File: src/rtl/shift_chain_pkg.sv
// Shared types and width helpers for the 74HC595 chain driver.
package shift_chain_pkg;

  // Serial phases of one frame transfer.
  typedef enum logic [1:0] {
    ST_IDLE  = 2'd0,
    ST_SETUP = 2'd1,
    ST_CLOCK = 2'd2,
    ST_LATCH = 2'd3
  } state_e;

  // Counter width able to hold values 0..n-1, never narrower than one bit.
  function automatic int cnt_w(input int n);
    return (n < 2) ? 1 : $clog2(n);
  endfunction

endpackage

File: src/rtl/shift_chain_driver_phase_timer.sv
// Phase timer: reloads to CLK_DIV-1 on each phase entry and flags the last
// cycle of the phase. Shared by SETUP, CLOCK and LATCH.
module shift_chain_driver_phase_timer
  import shift_chain_pkg::*;
#(
  parameter int CLK_DIV = 4
) (
  input  logic clk_i,
  input  logic rst_i,
  input  logic load_i,
  output logic tc_o
);

  localparam int TW = cnt_w(CLK_DIV);
  localparam logic [TW-1:0] LOAD_VAL = TW'(CLK_DIV - 1);

  logic [TW-1:0] cnt_q;
  logic [TW-1:0] cnt_d;

  // Reload on phase entry, otherwise count down and park at zero.
  always_comb begin
    cnt_d = cnt_q;
    if (load_i) begin
      cnt_d = LOAD_VAL;
    end else if (cnt_q != '0) begin
      cnt_d = cnt_q - TW'(1);
    end
  end

  // Counter register.
  always_ff @(posedge clk_i) begin
    if (rst_i) begin
      cnt_q <= '0;
    end else begin
      cnt_q <= cnt_d;
    end
  end

  assign tc_o = (cnt_q == '0);

endmodule

File: src/rtl/shift_chain_driver.sv
// Serial driver for NUM_CHAINS parallel daisy-chained 74HC595 strings sharing
// SHCP/STCP. A frame is latched only after all bits are shifted; one request
// arriving mid-transfer is buffered (latest wins) and follows without a gap.
module shift_chain_driver
  import shift_chain_pkg::*;
#(
  parameter int NUM_ICS    = 2,
  parameter int NUM_CHAINS = 1,
  parameter int CLK_DIV    = 4,
  parameter int MSB_FIRST  = 1
) (
  input  logic                            clk_i,
  input  logic                            rst_i,
  input  logic                            start_i,
  input  logic [NUM_CHAINS*NUM_ICS*8-1:0] data_i,
  output logic                            busy_o,
  output logic                            done_o,
  output logic                            sclk_o,
  output logic [NUM_CHAINS-1:0]           data_o,
  output logic                            latch_o
);

  localparam int NB = NUM_ICS * 8;
  localparam int FW = NUM_CHAINS * NB;
  localparam int CW = cnt_w(NB);
  localparam logic [CW-1:0] LAST_BIT = CW'(NB - 1);

  state_e          state_q, state_d;
  logic [CW-1:0]   bit_q, bit_d;
  logic [FW-1:0]   shadow_q, shadow_d;
  logic [FW-1:0]   pending_q, pending_d;
  logic            pend_vld_q, pend_vld_d;
  logic            busy_q, busy_d;
  logic            done_q, done_d;
  logic            sclk_q, sclk_d;
  logic            latch_q, latch_d;
  logic [NUM_CHAINS-1:0] data_q, data_d;

  logic            phase_tc;
  logic            phase_load;
  logic [CW-1:0]   sel;
  logic [NB-1:0]   chain_w [NUM_CHAINS];
  logic [NUM_CHAINS-1:0] setup_bits;

  // A state change always starts a fresh phase of CLK_DIV cycles.
  assign phase_load = (state_d != state_q);

  shift_chain_driver_phase_timer #(
    .CLK_DIV (CLK_DIV)
  ) u_phase_timer (
    .clk_i  (clk_i),
    .rst_i  (rst_i),
    .load_i (phase_load),
    .tc_o   (phase_tc)
  );

  // Bit presented on entering SETUP, taken from the next-cycle shadow/counter
  // so the pin register updates on the same edge as the state.
  assign sel = (MSB_FIRST != 0) ? bit_d : (LAST_BIT - bit_d);

  for (genvar g = 0; g < NUM_CHAINS; g++) begin : g_chain
    assign chain_w[g]    = shadow_d[g*NB +: NB];
    assign setup_bits[g] = chain_w[g][sel];
  end

  // Next-state, buffer and pin-level decode.
  always_comb begin
    state_d    = state_q;
    bit_d      = bit_q;
    shadow_d   = shadow_q;
    pending_d  = pending_q;
    pend_vld_d = pend_vld_q;
    done_d     = 1'b0;

    if (start_i && (state_q != ST_IDLE)) begin
      pending_d  = data_i;
      pend_vld_d = 1'b1;
    end

    case (state_q)
      ST_IDLE: begin
        if (start_i) begin
          shadow_d = data_i;
          bit_d    = LAST_BIT;
          state_d  = ST_SETUP;
        end
      end
      ST_SETUP: begin
        if (phase_tc) state_d = ST_CLOCK;
      end
      ST_CLOCK: begin
        if (phase_tc) begin
          if (bit_q == '0) begin
            state_d = ST_LATCH;
          end else begin
            bit_d   = bit_q - CW'(1);
            state_d = ST_SETUP;
          end
        end
      end
      ST_LATCH: begin
        if (phase_tc) begin
          done_d = 1'b1;
          // A request on the exit cycle is the newest one and supersedes any
          // older buffered frame.
          if (start_i) begin
            shadow_d   = data_i;
            pend_vld_d = 1'b0;
            bit_d      = LAST_BIT;
            state_d    = ST_SETUP;
          end else if (pend_vld_q) begin
            shadow_d   = pending_q;
            pend_vld_d = 1'b0;
            bit_d      = LAST_BIT;
            state_d    = ST_SETUP;
          end else begin
            state_d = ST_IDLE;
          end
        end
      end
      default: state_d = ST_IDLE;
    endcase

    busy_d  = (state_d != ST_IDLE);
    sclk_d  = (state_d == ST_CLOCK);
    latch_d = (state_d == ST_LATCH);
    data_d  = data_q;
    if ((state_d == ST_SETUP) && (state_q != ST_SETUP)) begin
      data_d = setup_bits;
    end
  end

  // Control state and pin registers; reset parks every pin low.
  always_ff @(posedge clk_i) begin
    if (rst_i) begin
      state_q    <= ST_IDLE;
      bit_q      <= '0;
      pend_vld_q <= 1'b0;
      busy_q     <= 1'b0;
      done_q     <= 1'b0;
      sclk_q     <= 1'b0;
      latch_q    <= 1'b0;
      data_q     <= '0;
    end else begin
      state_q    <= state_d;
      bit_q      <= bit_d;
      pend_vld_q <= pend_vld_d;
      busy_q     <= busy_d;
      done_q     <= done_d;
      sclk_q     <= sclk_d;
      latch_q    <= latch_d;
      data_q     <= data_d;
    end
  end

  // Frame words; validity is tracked by state_q and pend_vld_q.
  always_ff @(posedge clk_i) begin
    shadow_q  <= shadow_d;
    pending_q <= pending_d;
  end

  assign busy_o  = busy_q;
  assign done_o  = done_q;
  assign sclk_o  = sclk_q;
  assign latch_o = latch_q;
  assign data_o  = data_q;

endmodule
File: config.mk
export PLATFORM = ihp-sg13g2
export DESIGN_NAME = shift_chain_driver
export DESIGN_NICKNAME = d
export VERILOG_FILES = /design/src/rtl/shift_chain_pkg.sv /design/src/rtl/shift_chain_driver_phase_timer.sv /design/src/rtl/shift_chain_driver.sv
export SDC_FILE = /design/constraint.sdc
export NUM_CORES = 1
export LEC_CHECK = 0
export BUFFER_PORTS_ARGS = -buffer_cell sg13g2_buf_2
export CAP_MARGIN = 20
export CORE_ASPECT_RATIO = 0.9
export CORE_MARGIN = 20
export CORE_UTILIZATION = 61
export CTS_CLUSTER_DIAMETER = 200
export DETAILED_ROUTE_END_ITERATION = 8
export PLACE_DENSITY = 0.84
export SETUP_SLACK_MARGIN = 0.5
export SYNTH_ARGS = -nofsm -noshare
export SYNTH_HDL_FRONTEND = slang
export SYNTH_SLANG_ARGS = --single-unit
File: constraint.sdc
create_clock -name clk_i -period 3.27 [get_ports clk_i]
set_clock_uncertainty 0.2 [all_clocks]
set_input_delay 0.327 -clock clk_i [delete_from_list [all_inputs] [get_ports clk_i]]
set_output_delay 0.327 -clock clk_i [all_outputs]
set_load 0.01 [all_outputs]
File: ihp-sg13g2_excerpts/config.mk
# From ihp-sg13g2/config.mk (excerpt)
# A value set with ?= is a default, which the design's own settings replace.
export DONT_USE_CELLS += \
sg13g2_lgcp_1 \
sg13g2_sighold \
sg13g2_slgcp_1 \
sg13g2_dfrbp_2
export MIN_ROUTING_LAYER    ?= Metal2
export MAX_ROUTING_LAYER    ?= Metal5
File: ihp-sg13g2_excerpts/tech.lef
# From ihp-sg13g2/lef/sg13g2_tech.lef (excerpt)
LAYER Metal2
  TYPE ROUTING ;
  DIRECTION VERTICAL ;
  PITCH 0.48 ;
  WIDTH 0.20 ;
END Metal2
LAYER Metal3
  TYPE ROUTING ;
  DIRECTION HORIZONTAL ;
  PITCH 0.42 ;
  WIDTH 0.20 ;
END Metal3
LAYER Metal4
  TYPE ROUTING ;
  DIRECTION VERTICAL ;
  PITCH 0.48 ;
  WIDTH 0.20 ;
END Metal4
LAYER Metal5
  TYPE ROUTING ;
  DIRECTION HORIZONTAL ;
  PITCH 0.42 ;
  WIDTH 0.20 ;
END Metal5
# From ihp-sg13g2/lef/sg13g2_stdcell.lef (excerpt)
SITE CoreSite
  CLASS CORE ;
  SIZE 0.48 BY 3.78 ;
END CoreSite
File: ihp-sg13g2_excerpts/setRC.tcl
# From ihp-sg13g2/setRC.tcl (excerpt)
# Resistance in kohm and capacitance in pF, per um of wire. Final timing uses extracted values instead.
set_layer_rc -layer Metal2 -resistance 2.53519E-03 -capacitance 1.69121E-04
set_layer_rc -layer Metal3 -resistance 1.54329E-03 -capacitance 1.82832E-04
set_layer_rc -layer Metal4 -resistance 6.31424E-04 -capacitance 1.66454E-04
set_layer_rc -layer Metal5 -resistance 6.84051E-04 -capacitance 8.57431E-05
set_wire_rc -signal -resistance 2.07259E-03 -capacitance 1.73072E-04
set_wire_rc -clock -resistance 2.48603E-03 -capacitance 1.44812E-04
File: ihp-sg13g2_excerpts/cells.lib
/* Excerpt of the cell library that the flow read, with its values unchanged. Cells: for some kinds
   of gate, the type with the most total area after synthesis (run 1). It also covers part of the
   worst setup path after layout (run 1). Delay tables are given for some arcs of that path. Where
   several tables fit an arc's edges, the slowest sets its delay; tables that set no delay on this
   path are left out. Everything else is left out. */
/* ihp-sg13g2/lib/sg13g2_stdcell_typ_1p20V_25C.lib */
library (sg13g2_stdcell_typ_1p20V_25C) {
  delay_model : table_lookup;
  capacitive_load_unit (1,pf);
  leakage_power_unit : "1pW";
  time_unit : "1ns";
  voltage_unit : "1V";
  input_threshold_pct_fall : 50;
  input_threshold_pct_rise : 50;
  nom_temperature : 25;
  nom_voltage : 1.2;
  output_threshold_pct_fall : 50;
  output_threshold_pct_rise : 50;
  slew_lower_threshold_pct_fall : 20;
  slew_lower_threshold_pct_rise : 20;
  slew_upper_threshold_pct_fall : 80;
  slew_upper_threshold_pct_rise : 80;
  operating_conditions (sg13g2_stdcell_typ_1p20V_25C) {
    process : 1;
    temperature : 25;
    voltage : 1.2;
  }
  lu_table_template (TIMING_DELAY_7x7ds1) {
    variable_1 : input_net_transition;
    variable_2 : total_output_net_capacitance;
  }
  cell (sg13g2_a21oi_2) {
    area : 14.5152;
    pin (Y) {
      direction : "output";
      function : "!((A1*A2)+B1)";
      timing () {
        related_pin : "B1";
        timing_sense : negative_unate;
        timing_type : combinational;
        when : "(A1 * !A2)";
        cell_fall (TIMING_DELAY_7x7ds1) {
          index_1 ("0.0186, 0.0966, 0.174, 0.3294, 0.6408, 1.263, 2.5074");
          index_2 ("0.001, 0.0468, 0.078, 0.1296, 0.216, 0.36, 0.6");
          values ( \
            "0.0200406, 0.0739098, 0.108519, 0.165749, 0.261548, 0.421173, 0.687107", \
            "0.0394624, 0.119988, 0.157618, 0.216028, 0.3119, 0.471491, 0.737727", \
            "0.0497939, 0.154382, 0.198627, 0.262377, 0.360806, 0.520725, 0.786384", \
            "0.0622819, 0.205823, 0.262563, 0.340039, 0.450943, 0.616969, 0.883554", \
            "0.0789811, 0.281389, 0.358929, 0.461097, 0.599113, 0.792207, 1.0768", \
            "0.099006, 0.385669, 0.496649, 0.637281, 0.824483, 1.07112, 1.41148", \
            "0.121856, 0.518817, 0.680443, 0.886036, 1.14591, 1.48727, 1.9311" \
          );
        }
      }
    }
    pin (A1) {
      direction : "input";
      capacitance : 0.00581304;
      rise_capacitance : 0.00575811;
      fall_capacitance : 0.00586796;
    }
    pin (A2) {
      direction : "input";
      capacitance : 0.00608028;
      rise_capacitance : 0.00617136;
      fall_capacitance : 0.0059892;
    }
    pin (B1) {
      direction : "input";
      capacitance : 0.00564011;
      rise_capacitance : 0.00578165;
      fall_capacitance : 0.00549856;
    }
  }
  cell (sg13g2_a221oi_1) {
    area : 14.5152;
    cell_leakage_power : 157.856;
    pin (Y) {
      direction : "output";
      function : "!((A1*A2)+(B1*B2)+C1)";
    }
    pin (A1) {
      direction : "input";
      capacitance : 0.00296655;
      rise_capacitance : 0.00294125;
      fall_capacitance : 0.00299185;
    }
    pin (A2) {
      direction : "input";
      capacitance : 0.00300247;
      rise_capacitance : 0.00305076;
      fall_capacitance : 0.00295419;
    }
    pin (B1) {
      direction : "input";
      capacitance : 0.00292453;
      rise_capacitance : 0.00291621;
      fall_capacitance : 0.00293285;
    }
    pin (B2) {
      direction : "input";
      capacitance : 0.00302059;
      rise_capacitance : 0.00308525;
      fall_capacitance : 0.00295594;
    }
    pin (C1) {
      direction : "input";
      capacitance : 0.0028559;
      rise_capacitance : 0.00293337;
      fall_capacitance : 0.00277843;
    }
  }
  cell (sg13g2_and2_1) {
    area : 9.072;
    cell_leakage_power : 137.61;
    pin (X) {
      direction : "output";
      function : "(A*B)";
    }
    pin (A) {
      direction : "input";
      capacitance : 0.00254256;
      rise_capacitance : 0.00254437;
      fall_capacitance : 0.00254074;
    }
    pin (B) {
      direction : "input";
      capacitance : 0.00253612;
      rise_capacitance : 0.0025895;
      fall_capacitance : 0.00248274;
    }
  }
  cell (sg13g2_buf_1) {
    area : 7.2576;
    pin (X) {
      direction : "output";
      function : "A";
      timing () {
        related_pin : "A";
        timing_sense : positive_unate;
        timing_type : combinational;
        cell_rise (TIMING_DELAY_7x7ds1) {
          index_1 ("0.0186, 0.0966, 0.174, 0.3294, 0.6408, 1.263, 2.5074");
          index_2 ("0.001, 0.0234, 0.039, 0.0648, 0.108, 0.18, 0.3");
          values ( \
            "0.0497009, 0.115315, 0.158891, 0.230819, 0.350969, 0.551218, 0.884669", \
            "0.0829743, 0.149228, 0.192875, 0.26469, 0.385024, 0.585176, 0.91895", \
            "0.103788, 0.170779, 0.214343, 0.286279, 0.406452, 0.606907, 0.940268", \
            "0.132908, 0.202704, 0.246186, 0.317797, 0.437829, 0.63809, 0.971759", \
            "0.172056, 0.249008, 0.292117, 0.363637, 0.483223, 0.683356, 1.01661", \
            "0.224761, 0.315172, 0.358203, 0.429152, 0.5489, 0.747993, 1.08054", \
            "0.295565, 0.406667, 0.45348, 0.525325, 0.64542, 0.845755, 1.1786" \
          );
        }
      }
    }
    pin (A) {
      direction : "input";
      capacitance : 0.00226339;
      rise_capacitance : 0.00229273;
      fall_capacitance : 0.00223405;
    }
  }
  cell (sg13g2_dfrbpq_1) {
    area : 48.9888;
    cell_leakage_power : 510.516;
    pin (Q) {
      direction : "output";
      function : "IQ";
    }
    pin (CLK) {
      direction : "input";
      capacitance : 0.00276968;
      rise_capacitance : 0.00296935;
      fall_capacitance : 0.00253673;
    }
    pin (D) {
      direction : "input";
      capacitance : 0.00141962;
      rise_capacitance : 0.00140953;
      fall_capacitance : 0.00142972;
    }
    pin (RESET_B) {
      direction : "input";
      capacitance : 0.00508666;
      rise_capacitance : 0.00509659;
      fall_capacitance : 0.00507838;
    }
    ff (IQ,IQN) {
      clear : "RESET_B'";
      clocked_on : "CLK";
      next_state : "D";
    }
  }
  cell (sg13g2_mux2_1) {
    area : 18.144;
    cell_leakage_power : 246.339;
    pin (X) {
      direction : "output";
      function : "(!S*A0)+(S*A1)";
    }
    pin (A0) {
      direction : "input";
      capacitance : 0.00278055;
      rise_capacitance : 0.00282301;
      fall_capacitance : 0.00273808;
    }
    pin (A1) {
      direction : "input";
      capacitance : 0.00288461;
      rise_capacitance : 0.0029269;
      fall_capacitance : 0.00284232;
    }
    pin (S) {
      direction : "input";
      capacitance : 0.00505031;
      rise_capacitance : 0.00509659;
      fall_capacitance : 0.00500403;
    }
  }
  cell (sg13g2_nor2_1) {
    area : 7.2576;
    pin (Y) {
      direction : "output";
      function : "!(A+B)";
      timing () {
        related_pin : "B";
        timing_sense : negative_unate;
        timing_type : combinational;
        cell_fall (TIMING_DELAY_7x7ds1) {
          index_1 ("0.0186, 0.0966, 0.174, 0.3294, 0.6408, 1.263, 2.5074");
          index_2 ("0.001, 0.0234, 0.039, 0.0648, 0.108, 0.18, 0.3");
          values ( \
            "0.0219387, 0.0737406, 0.108211, 0.165142, 0.260506, 0.419373, 0.68405", \
            "0.0431965, 0.119781, 0.157191, 0.215366, 0.310773, 0.469518, 0.734276", \
            "0.0545436, 0.154157, 0.198188, 0.261703, 0.359724, 0.518755, 0.783124", \
            "0.0688692, 0.205559, 0.262306, 0.339533, 0.449556, 0.615191, 0.880689", \
            "0.0873237, 0.280785, 0.358076, 0.459941, 0.597672, 0.790102, 1.0737", \
            "0.10902, 0.384406, 0.495475, 0.63532, 0.822689, 1.06863, 1.40788", \
            "0.131103, 0.515321, 0.67762, 0.882984, 1.14255, 1.48329, 1.92656" \
          );
        }
      }
    }
    pin (A) {
      direction : "input";
      capacitance : 0.00304068;
      rise_capacitance : 0.00301218;
      fall_capacitance : 0.00306918;
    }
    pin (B) {
      direction : "input";
      capacitance : 0.00291906;
      rise_capacitance : 0.00299277;
      fall_capacitance : 0.00284534;
    }
  }
}
Use of the excerpt's cells after synthesis (run 1)
{"cell": "dfrbpq_1", "count": 46, "area_um2": 2253.5}
{"cell": "mux2_1", "count": 36, "area_um2": 653.2}
{"cell": "a221oi_1", "count": 18, "area_um2": 261.3}
{"cell": "and2_1", "count": 20, "area_um2": 181.4}
{"cell": "nor2_1", "count": 13, "area_um2": 94.3}
{"cell": "a21oi_2", "count": 3, "area_um2": 43.5}
{"cell": "buf_1", "count": 5, "area_um2": 36.3}
{"cell": "types not in the excerpt (21)", "count": 71, "area_um2": 760.2}
{"cell": "all cells", "count": 212, "area_um2": 4283.8}

Slew, load and delay along the final worst setup path (run 1)
Loads are pin plus wire capacitance. Wire resistance can move a delay away from a plain table lookup.
{"block": "layout_launch", "path_kind": "register -> register", "launch_clock_arrival_ns": 0.2276}
{"cell": "dfrbpq_1", "pins": "CLK -> Q", "edge_in_out": "rise -> rise", "input_wire_delay_ns": 0.0000, "input_transition_ns": 0.0433, "fanout": 6, "load_cap_pF": 0.0232, "arc_delay_ns": 0.2330, "t_out_ns": 0.4606}
{"cell": "buf_1", "pins": "A -> X", "edge_in_out": "rise -> rise", "input_wire_delay_ns": 0.0002, "input_transition_ns": 0.1003, "fanout": 8, "load_cap_pF": 0.0302, "arc_delay_ns": 0.1691, "t_out_ns": 0.6298}
{"cell": "nor2_1", "pins": "B -> Y", "edge_in_out": "rise -> fall", "input_wire_delay_ns": 0.0005, "input_transition_ns": 0.1292, "fanout": 5, "load_cap_pF": 0.0227, "arc_delay_ns": 0.1312, "t_out_ns": 0.7616}
{"cell": "a21oi_2", "pins": "B1 -> Y", "edge_in_out": "fall -> rise", "input_wire_delay_ns": 0.0002, "input_transition_ns": 0.1006, "fanout": 7, "load_cap_pF": 0.0311, "arc_delay_ns": 0.1631, "t_out_ns": 0.9249}
{"cell": "buf_1", "pins": "A -> X", "edge_in_out": "rise -> rise", "input_wire_delay_ns": 0.0009, "input_transition_ns": 0.1558, "fanout": 7, "load_cap_pF": 0.0298, "arc_delay_ns": 0.1834, "t_out_ns": 1.1092}
{"cell": "a21oi_2", "pins": "B1 -> Y", "edge_in_out": "rise -> fall", "input_wire_delay_ns": 0.0002, "input_transition_ns": 0.1276, "fanout": 3, "load_cap_pF": 0.0155, "arc_delay_ns": 0.0720, "t_out_ns": 1.1814}
{"cell": "nor3_2", "pins": "A -> Y", "edge_in_out": "fall -> rise", "input_wire_delay_ns": 0.0001, "input_transition_ns": 0.0814, "fanout": 5, "load_cap_pF": 0.0497, "arc_delay_ns": 0.3091, "t_out_ns": 1.4906}
{"cell": "mux4_1", "pins": "S0 -> X", "edge_in_out": "rise -> fall", "input_wire_delay_ns": 0.0003, "input_transition_ns": 0.3333, "fanout": 1, "load_cap_pF": 0.0074, "arc_delay_ns": 0.3205, "t_out_ns": 1.8115}
{"cell": "mux2_1", "pins": "A1 -> X", "edge_in_out": "fall -> fall", "input_wire_delay_ns": 0.0001, "input_transition_ns": 0.0556, "fanout": 1, "load_cap_pF": 0.0039, "arc_delay_ns": 0.1218, "t_out_ns": 1.9334}
{"cell": "mux2_1", "pins": "A1 -> X", "edge_in_out": "fall -> fall", "input_wire_delay_ns": 0.0000, "input_transition_ns": 0.0379, "fanout": 1, "load_cap_pF": 0.0088, "arc_delay_ns": 0.1309, "t_out_ns": 2.0644}
{"cell": "a21oi_2", "pins": "A2 -> Y", "edge_in_out": "fall -> rise", "input_wire_delay_ns": 0.0001, "input_transition_ns": 0.0503, "fanout": 1, "load_cap_pF": 0.0023, "arc_delay_ns": 0.0660, "t_out_ns": 2.1305}
{"block": "layout_capture", "arrival_time_ns": 2.1305, "t_required_ns": 3.1820, "setup_slack_ns": 1.0516}

==> results.rst, run 1 <==
.. list-table::
   :header-rows: 1

   * - Metric
     - Value
   * - Buffer levels on the longest clock path
     - 2
   * - Highest ir drop seen on vdd
     - 1560 uV
   * - Max-slew violations
     - 0
   * - Flip-flop and latch count after synthesis
     - 46
   * - Worst-case hold slack
     - 42.4 ps
   * - Height of the chip
     - 120 um
   * - Total gr overflow
     - 0
   * - Number of H-tree levels
     - 3
   * - Detail-routed net length per standard cell
     - 22.1 um
   * - Post-route fraction of the period consumed by the critical path
     - 67.8%
   * - Filler Cells Inserted
     - 275
   * - Count of routing violations after the opening detailed-route iteration
     - 83
   * - Drc violations
     - 0
   * - Number of well taps
     - 0
   * - Outcome
     - finished, final reports clean
   * - Worst setup path start
     - state_q[1]$_SDFF_PP0_
   * - Setup violators final
     - 0
   * - Main combinational cell family by area after synthesis
     - multiplexers
   * - Xor-xnor portion of the synthesized cell area
     - 0%
   * - Clk pin slew, worst setup/hold paths
     - 40 ps
   * - Pin count of the biggest net entering global routing
     - 9
   * - Endpoints failing hold
     - 0
   * - Fraction of the yosys area taken by sequential cells
     - 52.6%
   * - Port bufs
     - 23
   * - Crit path capture
     - data_o$_SDFFE_PP0P_
   * - Post-cts sizing count
     - 0
   * - RSZ-0062 raised after global routing
     - no
   * - Final WL
     - 6.51 mm
   * - Beginning of the worst register-to-register path
     - state_q[1]$_SDFF_PP0_
   * - Fraction of final layout cells with drive strength greater than 1
     - 13.6%
   * - Multiplexer share of the synthesized area
     - 18.8%
   * - Simple-gate share of the synthesized area
     - 12.0%
   * - R2r endpoint
     - data_o$_SDFFE_PP0P_
   * - X dimension of the die
     - 128 um
   * - Synthesized-area fraction occupied by ao, oa, aoi and oai cells
     - 9.70%
   * - Non-filler cells, final
     - 295
   * - Final critical-path required period
     - 2220 ps
   * - Number of max-cap violations
     - 0
   * - Critical path capture point type
     - flip-flop
   * - Final TNS setup
     - 0 ps
   * - Routed Antenna Nets
     - 0
   * - DIE AREA
     - 0.0153 mm2
   * - Number of antenna violations at the first check in global routing
     - 0
   * - Root buffer cell
     - buf_4
   * - Arrival @ worst endpoint
     - 2130 ps
   * - Count of nets after finishing
     - 314
   * - Critical path, cell by cell
     - buf_1 > nor2_1 > a21oi_2 > buf_1 > a21oi_2 > nor3_2 > mux4_1 > mux2_1 > mux2_1 > a21oi_2
   * - Power density normalized to cell area
     - 340 mW/mm2
   * - Area Growth Syn to Fin
     - 14.6%
   * - Post-route cell area
     - 0.00491 mm2
   * - Type of the worst min-delay path
     - primary input to flip-flop
   * - Crit path top cell by count
     - a21oi_2
   * - CTS buffer count
     - 9
   * - Data required time of the critical path
     - 3180 ps
   * - Number of clock sinks
     - 46
   * - Initial Util
     - 64.5%
   * - Max Fclk
     - 451 MHz
   * - Placement Cell Area
     - 0.00477 mm2
   * - Average size of a mapped cell
     - 20.2 um2
   * - Via count
     - 1,669
   * - Floorplan Core Area
     - 0.00664 mm2
   * - Worst-path maximum fanout
     - 8
   * - I/O Pins
     - 24
   * - Leakage dissipation
     - 138 nW
   * - Antenna diode instance count
     - 0
   * - Worst R2R Setup Slack
     - 1050 ps
   * - Sum of internal, switching and leakage power
     - 1.67 mW
   * - Standard-cell rows
     - 20
   * - Global-route wire length before repair
     - 10.3 mm
   * - Number of global-route vias before repair
     - 1,647
   * - Via density per instance
     - 5.66
   * - GR Util All Layers
     - 6.18%
   * - Slowest cell on the critical path
     - mux4_1
   * - Largest stage delay on the critical path
     - 320 ps
   * - Clock insertion delay at the later pin of the skew report
     - 230 ps
   * - Syn Inst Count
     - 212
   * - Half-perimeter wire length after detailed placement
     - 5.27 mm
   * - First-pass detailed-route iteration total
     - 4
   * - R2r worst-path depth
     - 10
   * - Count of hold-fix buffers inserted at cts
     - 0
   * - Transition time at the pin with the least slew margin
     - 335 ps
   * - Max-fanout violation count
     - 0
   * - Yosys Warn Count
     - 1
   * - Placed instance count
     - 284
   * - Type of the setup path with the least slack
     - flip-flop to flip-flop
   * - Remaining max-slew budget at the tightest pin
     - 86.7%
   * - Setup fix buffers added after clock tree synthesis
     - 0
   * - Final estimated routing congestion in global placement
     - 0.472
   * - Post-synth cell types
     - 28
   * - Sort of element at the start of the critical path
     - flip-flop
   * - Synthesized area
     - 0.00428 mm2
   * - CTS tree
     - built
==> worst min-delay path by stage <==
stage                           start                      to  slack, ps  cells after the start
2_1_floorplan  pending_q[0]$_DFFE_PP_  pending_q[0]$_DFFE_PP_        100                      1
3_3_place_gp   pending_q[6]$_DFFE_PP_  pending_q[6]$_DFFE_PP_        110                      1
3_5_place_dp   pending_q[9]$_DFFE_PP_  pending_q[9]$_DFFE_PP_        110                      1
4_1_cts                         rst_i       busy_o$_SDFF_PP0_         30                      2
5_1_grt                         rst_i       busy_o$_SDFF_PP0_         20                      2
6_report                        rst_i       busy_o$_SDFF_PP0_         40                      2
==> worst max-delay path: cells and delay by family (launching register included) <==
| kind | cells | cell delay, ps |
|---|---|---|
| compound gates | 3 | 300 |
| buf+inv | 2 | 350 |
| flops | 1 | 230 |
| mux | 3 | 570 |
| simple gates | 2 | 440 |
==> state kept, by name, indices dropped and copies added (netlist names) <==
name,cells
busy_o,1
state_q,2
latch_o,1
data_o,1
pend_vld_q,1
bit_q,4
shadow_q,16
pending_q,16
u_phase_timer.cnt_q,2
sclk_o,1
done_o,1
==> where the power goes <==
part           switching [mW]  total [mW]  internal, mW
clock                   0.117       0.220         0.103
combinational           0.172       0.376         0.204
sequential             0.0658        1.07          1.01
total                   0.355        1.67          1.31
==> placed cells by master (no fill, tap or decap) <==
cell       n
nand4_1    2
a21oi_1    7
buf_1     14
nor4_1     2
and4_1     1
buf_2     23
o21ai_1    4
nor3_1     5
nand3_1    1
or3_1      1
tiehi     46
a21oi_2    3
and2_1    20
mux2_1    36
or2_2      1
inv_1     27
a221oi_1  18
nor2_2     3
a22oi_1    1
mux4_1     4
dfrbpq_1  46
nor3_2     1
nor2_1    13
buf_4      9
nand2_1    6
nand2b_1   1
==> final cells by class <==
cell class	instances	area, um2	share of cell area [%]
Tie cell	46	334	6.80
Inverter	25	136	2.77
Timing Repair Buffer	37	310	6.32
Clock buffer	9	131	2.66
Multi-Input combinational cell	130	1730	35.3
Clock inverter	2	10.9	0.222
Sequential cell	46	2250	45.9
==> per-stage QoR <==
stage	utilization (%)	setup slack [ps]
after floorplan	-	1490
after global routing	73.9	914
final	73.9	1050
after detailed placement	71.8	1100
after global placement	71.8	1130
after CTS	73.9	1080
==> layer usage <==
layer | up-vias | track usage (%) | wire [um]
Metal1 | 914 | - | -
Metal2 | 714 | 16.2 | 3570
Metal3 | 41 | 9.36 | 2770
Metal4 | 0 | 0 | 175
Metal5 | - | 0 | 0
==> cell usage after synthesis <==
cell type	count	share of area, %
nor2_1	13	2.2
nand2b_1	1	0.21
buf_8	2	1.1
a221oi_1	18	6.1
mux2_1	36	15
a21oi_1	7	1.5
dfrbpq_1	46	53
nand4_1	2	0.51
buf_16	1	1.1
nand2_1	6	1.0
or2_2	1	0.25
a22oi_1	1	0.25
mux4_1	4	3.6
a21oi_2	3	1.0
and4_1	1	0.34
inv_1	25	3.2
nor4_1	2	0.51
buf_1	5	0.85
nand3_1	1	0.21
o21ai_1	4	0.85
and2_1	20	4.2
tiehi	1	0.17
buf_2	1	0.21
nor3_2	1	0.38
nor3_1	5	1.1
buf_4	1	0.34
or3_1	1	0.30
nor2_2	3	0.76
==> logic make-up (layout without fill, tap and decap cells) <==
logic type             after synthesis  after routing
and+or+nand+nor                     57             57
muxes                               40             40
DFF                                 46             46
buffers and inverters               35             73
other                                1             46
AOI/OAI and AO/OA                   33             33
Note: power is estimated with default switching activity, not from simulation.
==> inputs of run 2 (changes only) <==
--- a/config.mk
+++ b/config.mk
@@ -5,14 +5,15 @@
 export SDC_FILE = /design/constraint.sdc
 export NUM_CORES = 1
 export LEC_CHECK = 0
+export ABC_AREA = 1
 export BUFFER_PORTS_ARGS = -buffer_cell sg13g2_buf_2
 export CAP_MARGIN = 20
 export CORE_ASPECT_RATIO = 0.9
 export CORE_MARGIN = 20
-export CORE_UTILIZATION = 61
+export CORE_UTILIZATION = 60
 export CTS_CLUSTER_DIAMETER = 200
 export DETAILED_ROUTE_END_ITERATION = 8
-export PLACE_DENSITY = 0.84
+export PLACE_DENSITY = 0.82
 export SETUP_SLACK_MARGIN = 0.5
 export SYNTH_ARGS = -nofsm -noshare
 export SYNTH_HDL_FRONTEND = slang
==> constraint.sdc (replaced) <==
create_clock -name clk_i -period 2.1 [get_ports clk_i]
set_clock_uncertainty 0.2 [all_clocks]
set_input_delay 0.21 -clock clk_i [delete_from_list [all_inputs] [get_ports clk_i]]
set_output_delay 0.21 -clock clk_i [all_outputs]
set_load 0.01 [all_outputs]
==> run 2 against run 1 <==
  * Critical path depth grew 4
  * Total power up 96%
  * Global-route usage increased by 1.1 points
  * Synthesized cell count increased by 76%
  * Wire length grew 37%
  * Design area increased by 27%
  * Via count up 53%
  * First-iteration DRC count up 81%
  * Core utilization rose by 4.8 points
  * Critical endpoint unchanged
==> results.rst, run 2 <==
.. list-table::
   :header-rows: 1

   * - Metric
     - Value
   * - Yosys top cell by area
     - dfrbpq_1
   * - Final standard cell utilization of the core
     - 78.8%
   * - Area Growth Syn to Fin
     - 26.5%
   * - Max Fclk
     - 643 MHz
   * - Type of the worst min-delay path
     - flip-flop to flip-flop
   * - Endpoints failing hold
     - 0
   * - R2r endpoint
     - data_o$_SDFFE_PP0P_
   * - Share of the synthesized area in the top cell type
     - 45.6%
   * - Standard-cell rows
     - 22
   * - Worst R2R Setup Slack
     - 540 ps
   * - Routed Antenna Nets
     - 0
   * - Post-synth cell types
     - 23
   * - Detail-routed net length per standard cell
     - 18.0 um
   * - Syn Inst Count
     - 373
   * - CTS tree
     - built
   * - X dimension of the die
     - 136 um
   * - Worst Hold End
     - pending_q[14]$_DFFE_PP_
   * - Post-route fraction of the period consumed by the critical path
     - 74.1%
   * - Setup violators final
     - 0
   * - Fraction of the yosys area taken by sequential cells
     - 45.6%
   * - Worst Min Path Start
     - pending_q[14]$_DFFE_PP_
   * - Power density normalized to cell area
     - 523 mW/mm2
   * - Global-route wire length before repair
     - 14.1 mm
   * - Synthesized area
     - 0.00495 mm2
   * - Highest ir drop seen on vdd
     - 4040 uV
   * - Proportion of power drawn by flip-flops and latches
     - 55.1%
   * - Sort of element at the start of the critical path
     - flip-flop
   * - Antenna diode instance count
     - 0
   * - Wl on Metal2
     - 4.92 mm
   * - Root buffer cell
     - buf_4
   * - Via count
     - 2,558
   * - Initial Util
     - 62.3%
   * - GR Util All Layers
     - 7.28%
   * - Top flop regs
     - pending_q (16), shadow_q (16), bit_q (4)
   * - Transition time at the pin with the least slew margin
     - 273 ps
   * - Yosys Warn Count
     - 1
   * - Beginning of the worst register-to-register path
     - state_q[1]$_SDFF_PP0_
   * - Simple-gate share of the synthesized area
     - 33.6%
   * - Most common cell in the synthesized netlist
     - nand2_1
   * - CTS buffer count
     - 9
   * - Most frequent cells after synthesis
     - 105 x nand2_1, 53 x inv_1, 46 x dfrbpq_1, 39 x nor2_1, 30 x o21ai_1
   * - Half-perimeter wire length after detailed placement
     - 6.40 mm
   * - Remaining max-slew budget at the tightest pin
     - 89.1%
   * - Cell internal power dissipation
     - 2.34 mW
   * - Total gr overflow
     - 0
   * - Most common library cell in the layout ignoring fill and taps
     - nand2_1
   * - Height of the chip
     - 126 um
   * - Final estimated routing congestion in global placement
     - 0.470
   * - Clock insertion delay at the later pin of the skew report
     - 240 ps
   * - Biggest area contributors in the synthesized netlist
     - dfrbpq_1 46%, nand2_1 15%, inv_1 5.8%, nor2_1 5.7%, o21ai_1 5.5%
   * - Count of nets after finishing
     - 516
   * - Leakage dissipation
     - 144 nW
   * - Main combinational cell family by area after synthesis
     - simple AND/OR/NAND/NOR gates
   * - Pin count of the biggest net entering global routing
     - 9
   * - Average size of a mapped cell
     - 13.3 um2
   * - First-pass detailed-route iteration total
     - 4
   * - Worst-path maximum fanout
     - 7
   * - Port bufs
     - 23
   * - DIE AREA
     - 0.0171 mm2
   * - Final WL
     - 8.92 mm
   * - Clk pin slew, worst setup/hold paths
     - 50 ps
   * - Drc violations
     - 0
   * - Floorplan Core Area
     - 0.00794 mm2
   * - Placement Cell Area
     - 0.00549 mm2
   * - Flip-flop and latch count after synthesis
     - 46
   * - Number of antenna violations at the first check in global routing
     - 0
   * - Combinational power share
     - 34.1%
   * - Number of max-cap violations
     - 0
   * - Area taken by flip-flops and latches
     - 0.00226 mm2
   * - Outcome
     - finished, final reports clean
   * - Xor-xnor portion of the synthesized cell area
     - 0%
   * - Arrival @ worst endpoint
     - 1480 ps
   * - Max-fanout violation count
     - 0
   * - Switching share of power
     - 28.6%
   * - I/O Pins
     - 24
   * - Buffer levels on the longest clock path
     - 2
   * - Fraction of final layout cells with drive strength greater than 1
     - 18.5%
   * - Via density per instance
     - 5.15
   * - Prevailing post-synth register cell
     - dfrbpq_1
   * - Post-route setup slack
     - 544 ps
   * - Count of routing violations after the opening detailed-route iteration
     - 150
   * - Max-slew violations
     - 0
   * - Metal3 Routed Length
     - 3.68 mm
   * - Number of global-route vias before repair
     - 2,456
   * - Post-route cell area
     - 0.00626 mm2
   * - R2r worst-path depth
     - 14
   * - Multiplexer share of the synthesized area
     - 4.40%
   * - Data required time of the critical path
     - 2020 ps
   * - Synthesized-area fraction occupied by ao, oa, aoi and oai cells
     - 7.81%
   * - Critical path capture point type
     - flip-flop
   * - Number of cells on the worst hold path
     - 2
   * - Type of the setup path with the least slack
     - flip-flop to flip-flop
   * - Number of H-tree levels
     - 3
   * - Commonest cells after routing, fill and taps aside
     - 101 x nand2_1, 53 x inv_1, 46 x tiehi, 42 x dfrbpq_1, 32 x nor2_1
   * - Metal4 wire length
     - 323 um
   * - Final TNS setup
     - 0 ps
   * - RSZ-0062 raised after global routing
     - yes
   * - Worst Setup Slack post-DPL
     - 336 ps
   * - Switching power summed over all nets
     - 0.937 mW
   * - Number of well taps
     - 0
   * - Final critical-path required period
     - 1560 ps
   * - Filler Cells Inserted
     - 354
   * - Area of combinational cells with multiple inputs
     - 0.00232 mm2
   * - Part of the power in the clock network
     - 10.8%
   * - Number of clock sinks
     - 46
==> run 2: cell count changes in the layout (fill, tap and decap cells not counted), moves of 7 or more <==
cell,delta
nand2_2,+9
dlygate4sd3_1,+17
and2_1,-20
a221oi_1,-18
nor2_1,+19
nand2_1,+95
inv_1,+26
buf_1,+10
nor2_2,+20
buf_2,+7
nand3_1,+20
o21ai_1,+26
mux2_1,-24
==> run 2: area by class of cell <==
| class | count | area share, % |
|---|---|---|
| timing repair buffer | 79 | 14.3 |
| sequential | 46 | 36.1 |
| inverter | 55 | 4.96 |
| multi-input combinational | 260 | 37.0 |
| clock buffer | 9 | 2.09 |
| tie | 46 | 5.34 |
| clock inverter | 2 | 0.174 |
==> run 2: repair_timing <==
item                                   in CTS  in global routing
gates resized for setup                     7                 28
hold buffers                               17                  0
setup endpoints to repair                   1                 13
endpoints found under the hold margin      20                  0
setup buffers                               2                 22
pin swaps                                   0                 21
cloned                                      0                  0
==> run 2: kinds of logic after synthesis <==
logic type / count (synthesis)
AOI/OAI and AO/OA: 42
DFF: 46
other: 1
and+or+nand+nor: 206
buffers and inverters: 66
muxes: 12
==> run 2: worst max path at each step <==
stage / start / end / slack (ps) / depth (start not counted)
5_1_grt: state_q[1]$_SDFF_PP0_ / data_o$_SDFFE_PP0P_ / 430 / 14
2_1_floorplan: state_q[0]$_SDFF_PP0_ / data_o$_SDFFE_PP0P_ / 710 / 13
3_5_place_dp: start_i / data_o$_SDFFE_PP0P_ / 340 / 15
3_3_place_gp: start_i / data_o$_SDFFE_PP0P_ / 370 / 15
4_1_cts: state_q[1]$_SDFF_PP0_ / data_o$_SDFFE_PP0P_ / 500 / 13
6_report: state_q[1]$_SDFF_PP0_ / data_o$_SDFFE_PP0P_ / 540 / 14
==> run 2: power groups by stage <==
stage	Combinational, mW	Sequential, mW	Clock [mW]
floorplan	0.732	1.79	0
global placement	0.913	1.80	0
detailed placement	0.939	1.81	0
CTS	0.979	1.80	0.363
global route	1.24	1.83	0.399
finish	1.12	1.81	0.354
==> run 2: critical path, stage by stage, from the launching register on <==
cell and delay (ps):
dfrbpq_2 240, inv_4 40, nor2_2 90, nand2_2 100
nor2_2 90, nand2_2 70, nand2_2 40, nand2_2 120
buf_1 100, nand2_1 40, nand3_1 60, nand3_1 50
nand3_1 70, nor2b_2 90, nor2b_1 50
==> run 2: routing by layer <==
metal | global-route usage [%] | share of wire [%] | vias to the layer above
Metal5 | 0 | 0 | -
Metal2 | 18.5 | 55 | 1112
Metal3 | 11.4 | 41 | 50
Metal1 | - | - | 1396
Metal4 | 0 | 3.6 | 0
==> run 2: per-stage QoR <==
stage	cells	power [mW]	hold slack, ps
floorplan	418	2.52	72.6
global placement	445	2.72	96.7
detailed placement	445	2.75	97.0
CTS	475	3.14	112
global route	497	3.47	138
finish	497	3.27	109
==> inputs of run 3 (changes only) <==
==> constraint.sdc (replaced) <==
create_clock -name clk_i -period 1.5 [get_ports clk_i]
set_clock_uncertainty 0.2 [all_clocks]
set_input_delay 0.15 -clock clk_i [delete_from_list [all_inputs] [get_ports clk_i]]
set_output_delay 0.15 -clock clk_i [all_outputs]
set_load 0.01 [all_outputs]
==> run 3 against run 2 <==
  * The flow now finishes with violations (negative setup slack)
  * Wire length rose by 54%
  * Sequential cell count unchanged
  * Largest cell class unchanged
  * Combinational power grew 100%
  * Register-to-register slack worse by 700 ps
  * Critical endpoint unchanged
  * Core utilization increased by 10 points
  * Global-route usage increased by 2.3 points
  * Highest routed layer is now Metal5
  * First-iteration DRC count grew 120%
  * Die area stayed put
==> results.rst, run 3 (synthesis results as in run 2) <==
.. list-table::
   :header-rows: 1

   * - Metric
     - Value
   * - Switching power summed over all nets
     - 1.74 mW
   * - Post-route fraction of the period consumed by the critical path
     - 110%
   * - R2r endpoint
     - data_o$_SDFFE_PP0P_
   * - Fraction of final layout cells with drive strength greater than 1
     - 29.0%
   * - Sort of element at the start of the critical path
     - flip-flop
   * - R2r worst-path depth
     - 13
   * - First-pass detailed-route iteration total
     - 5
   * - Type of the worst min-delay path
     - primary input to flip-flop
   * - Worst Min Path Start
     - rst_i
   * - Proportion of power drawn by flip-flops and latches
     - 47.7%
   * - Final estimated routing congestion in global placement
     - 0.487
   * - Global-route wire length before repair
     - 18.1 mm
   * - Standard-cell rows
     - 22
   * - X dimension of the die
     - 136 um
   * - Setup violators final
     - 2
   * - Metal4 wire length
     - 2.09 mm
   * - Routed Antenna Nets
     - 0
   * - Port bufs
     - 23
   * - Type of the setup path with the least slack
     - flip-flop to flip-flop
   * - Number of H-tree levels
     - 3
   * - Root buffer cell
     - buf_4
   * - Max-slew violations
     - 0
   * - Antenna diode instance count
     - 0
   * - Half-perimeter wire length after detailed placement
     - 7.20 mm
   * - Number of max-cap violations
     - 0
   * - Cell internal power dissipation
     - 3.63 mW
   * - CTS buffer count
     - 9
   * - Wl on Metal2
     - 6.71 mm
   * - Count of routing violations after the opening detailed-route iteration
     - 333
   * - Beginning of the worst register-to-register path
     - u_phase_timer.cnt_q[0]$_SDFFE_PP0P_
   * - Worst-path maximum fanout
     - 8
   * - Worst R2R Setup Slack
     - -150 ps
   * - Via density per instance
     - 5.82
   * - GR Util All Layers
     - 9.58%
   * - Most common library cell in the layout ignoring fill and taps
     - nand2_1
   * - Via count
     - 3,250
   * - Post-route setup slack
     - -152 ps
   * - Final WL
     - 13.8 mm
   * - Final critical-path required period
     - 1650 ps
   * - Number of antenna violations at the first check in global routing
     - 0
   * - Highest ir drop seen on vdd
     - 7880 uV
   * - Number of clock sinks
     - 46
   * - Outcome
     - finished with violations
   * - Total gr overflow
     - 0
   * - Number of cells on the worst hold path
     - 3
   * - Number of well taps
     - 0
   * - Max Fclk
     - 605 MHz
   * - RSZ-0062 raised after global routing
     - yes
   * - Max-fanout violation count
     - 0
   * - Final TNS setup
     - -153 ps
   * - Power density normalized to cell area
     - 759 mW/mm2
   * - I/O Pins
     - 24
   * - Worst Setup Slack post-DPL
     - -59.0 ps
   * - Transition time at the pin with the least slew margin
     - 210 ps
   * - Failing checks
     - negative setup slack
   * - Remaining max-slew budget at the tightest pin
     - 91.6%
   * - CTS tree
     - built
   * - Commonest cells after routing, fill and taps aside
     - 91 x nand2_1, 66 x buf_1, 47 x inv_1, 46 x tiehi, 44 x nor2_2
   * - Part of the power in the clock network
     - 10.7%
   * - Pin count of the biggest net entering global routing
     - 9
   * - Critical path capture point type
     - flip-flop
   * - Height of the chip
     - 126 um
   * - Top flop regs
     - pending_q (16), shadow_q (16), bit_q (4)
   * - Clk pin slew, worst setup/hold paths
     - 60 ps
   * - Combinational power share
     - 41.7%
   * - Clock insertion delay at the later pin of the skew report
     - 250 ps
   * - Worst Hold End
     - bit_q[0]$_SDFF_PP0_
   * - Worst-case hold slack
     - 41.3 ps
   * - Leakage dissipation
     - 121 nW
   * - Placement Cell Area
     - 0.00592 mm2
   * - Initial Util
     - 62.3%
   * - Detail-routed net length per standard cell
     - 24.7 um
   * - Endpoints failing hold
     - 0
   * - Floorplan Core Area
     - 0.00794 mm2
   * - Arrival @ worst endpoint
     - 1590 ps
   * - Post-route cell area
     - 0.00707 mm2
   * - Number of global-route vias before repair
     - 2,926
   * - Drc violations
     - 0
   * - Buffer levels on the longest clock path
     - 2
   * - Data required time of the critical path
     - 1440 ps
   * - Switching share of power
     - 32.4%
   * - DIE AREA
     - 0.0171 mm2
   * - Count of nets after finishing
     - 572
   * - Metal3 Routed Length
     - 4.94 mm
   * - Area Growth Syn to Fin
     - 43.0%
## run 3: cell types whose count changed in the layout (fill, tap and decap cells not counted), sizes merged
cell	delta
buf	+61
## run 3: per-layer routing
layer   global-route usage [%]  vias to the layer above  part of all wire, %
Metal5                       0                        -                 0.12
Metal2                    26.5                     1435                   49
Metal4                   0.550                        4                   15
Metal3                    13.0                      297                   36
Metal1                       -                     1514                    -
## run 3: through the flow
stage	instances	power, mW	util (%)
detailed placement	483	4.08	74.5
CTS	550	4.92	85.8
floorplan	418	3.61	-
finish	558	5.37	89.0
global placement	483	4.00	74.5
global route	558	5.61	89.0
## run 3: worst max-delay path: stages, from the launching register on
cell      delay, ps
dfrbpq_2        210
buf_1            80
nor2_2           80
nand2_2         100
buf_1           110
nor3_2           70
nor2b_1          50
nor2_2          170
nand2_1         110
nand3_1          60
nand3_1          90
nand3_1          60
nor2b_2         110
nor2b_1          40
## run 3: worst max-delay path by stage
stage / start / to / slack, ps / cells past startpoint
5_1_grt: u_phase_timer.cnt_q[0]$_SDFFE_PP0P_ / data_o$_SDFFE_PP0P_ / -250 / 14
2_1_floorplan: u_phase_timer.cnt_q[0]$_SDFFE_PP0P_ / data_o$_SDFFE_PP0P_ / 140 / 15
4_1_cts: u_phase_timer.cnt_q[0]$_SDFFE_PP0P_ / data_o$_SDFFE_PP0P_ / 20 / 13
3_5_place_dp: start_i / data_o$_SDFFE_PP0P_ / -60 / 15
3_3_place_gp: start_i / data_o$_SDFFE_PP0P_ / -20 / 15
6_report: u_phase_timer.cnt_q[0]$_SDFFE_PP0P_ / data_o$_SDFFE_PP0P_ / -150 / 13
## run 3: layout make-up
class,instances,area (um2)
multi-input cells,260,2500
repair buffers,135,1470
flip-flops and latches,46,2270
fillers,237,871
tie cells,46,334
inverters,55,321
clock inverters,2,10.9
clock buffers,14,167
## run 3: power groups by stage
stage          sequential [mW]  clock (mW)  combinational [mW]
6_report                  2.56       0.574                2.24
5_1_grt                   2.59       0.626                2.39
3_3_place_gp              2.53           0                1.47
2_1_floorplan             2.51           0                1.10
3_5_place_dp              2.55           0                1.53
4_1_cts                   2.53       0.564                1.83
## run 3: timing repair
action / 4_1_cts / 5_1_grt
hold endpoints to repair: 21 / 0
endpoints found under the setup margin: 45 / 45
pin swaps: 20 / 17
setup buffers: 34 / 8
resized for setup: 39 / 41
hold buffers: 17 / 0
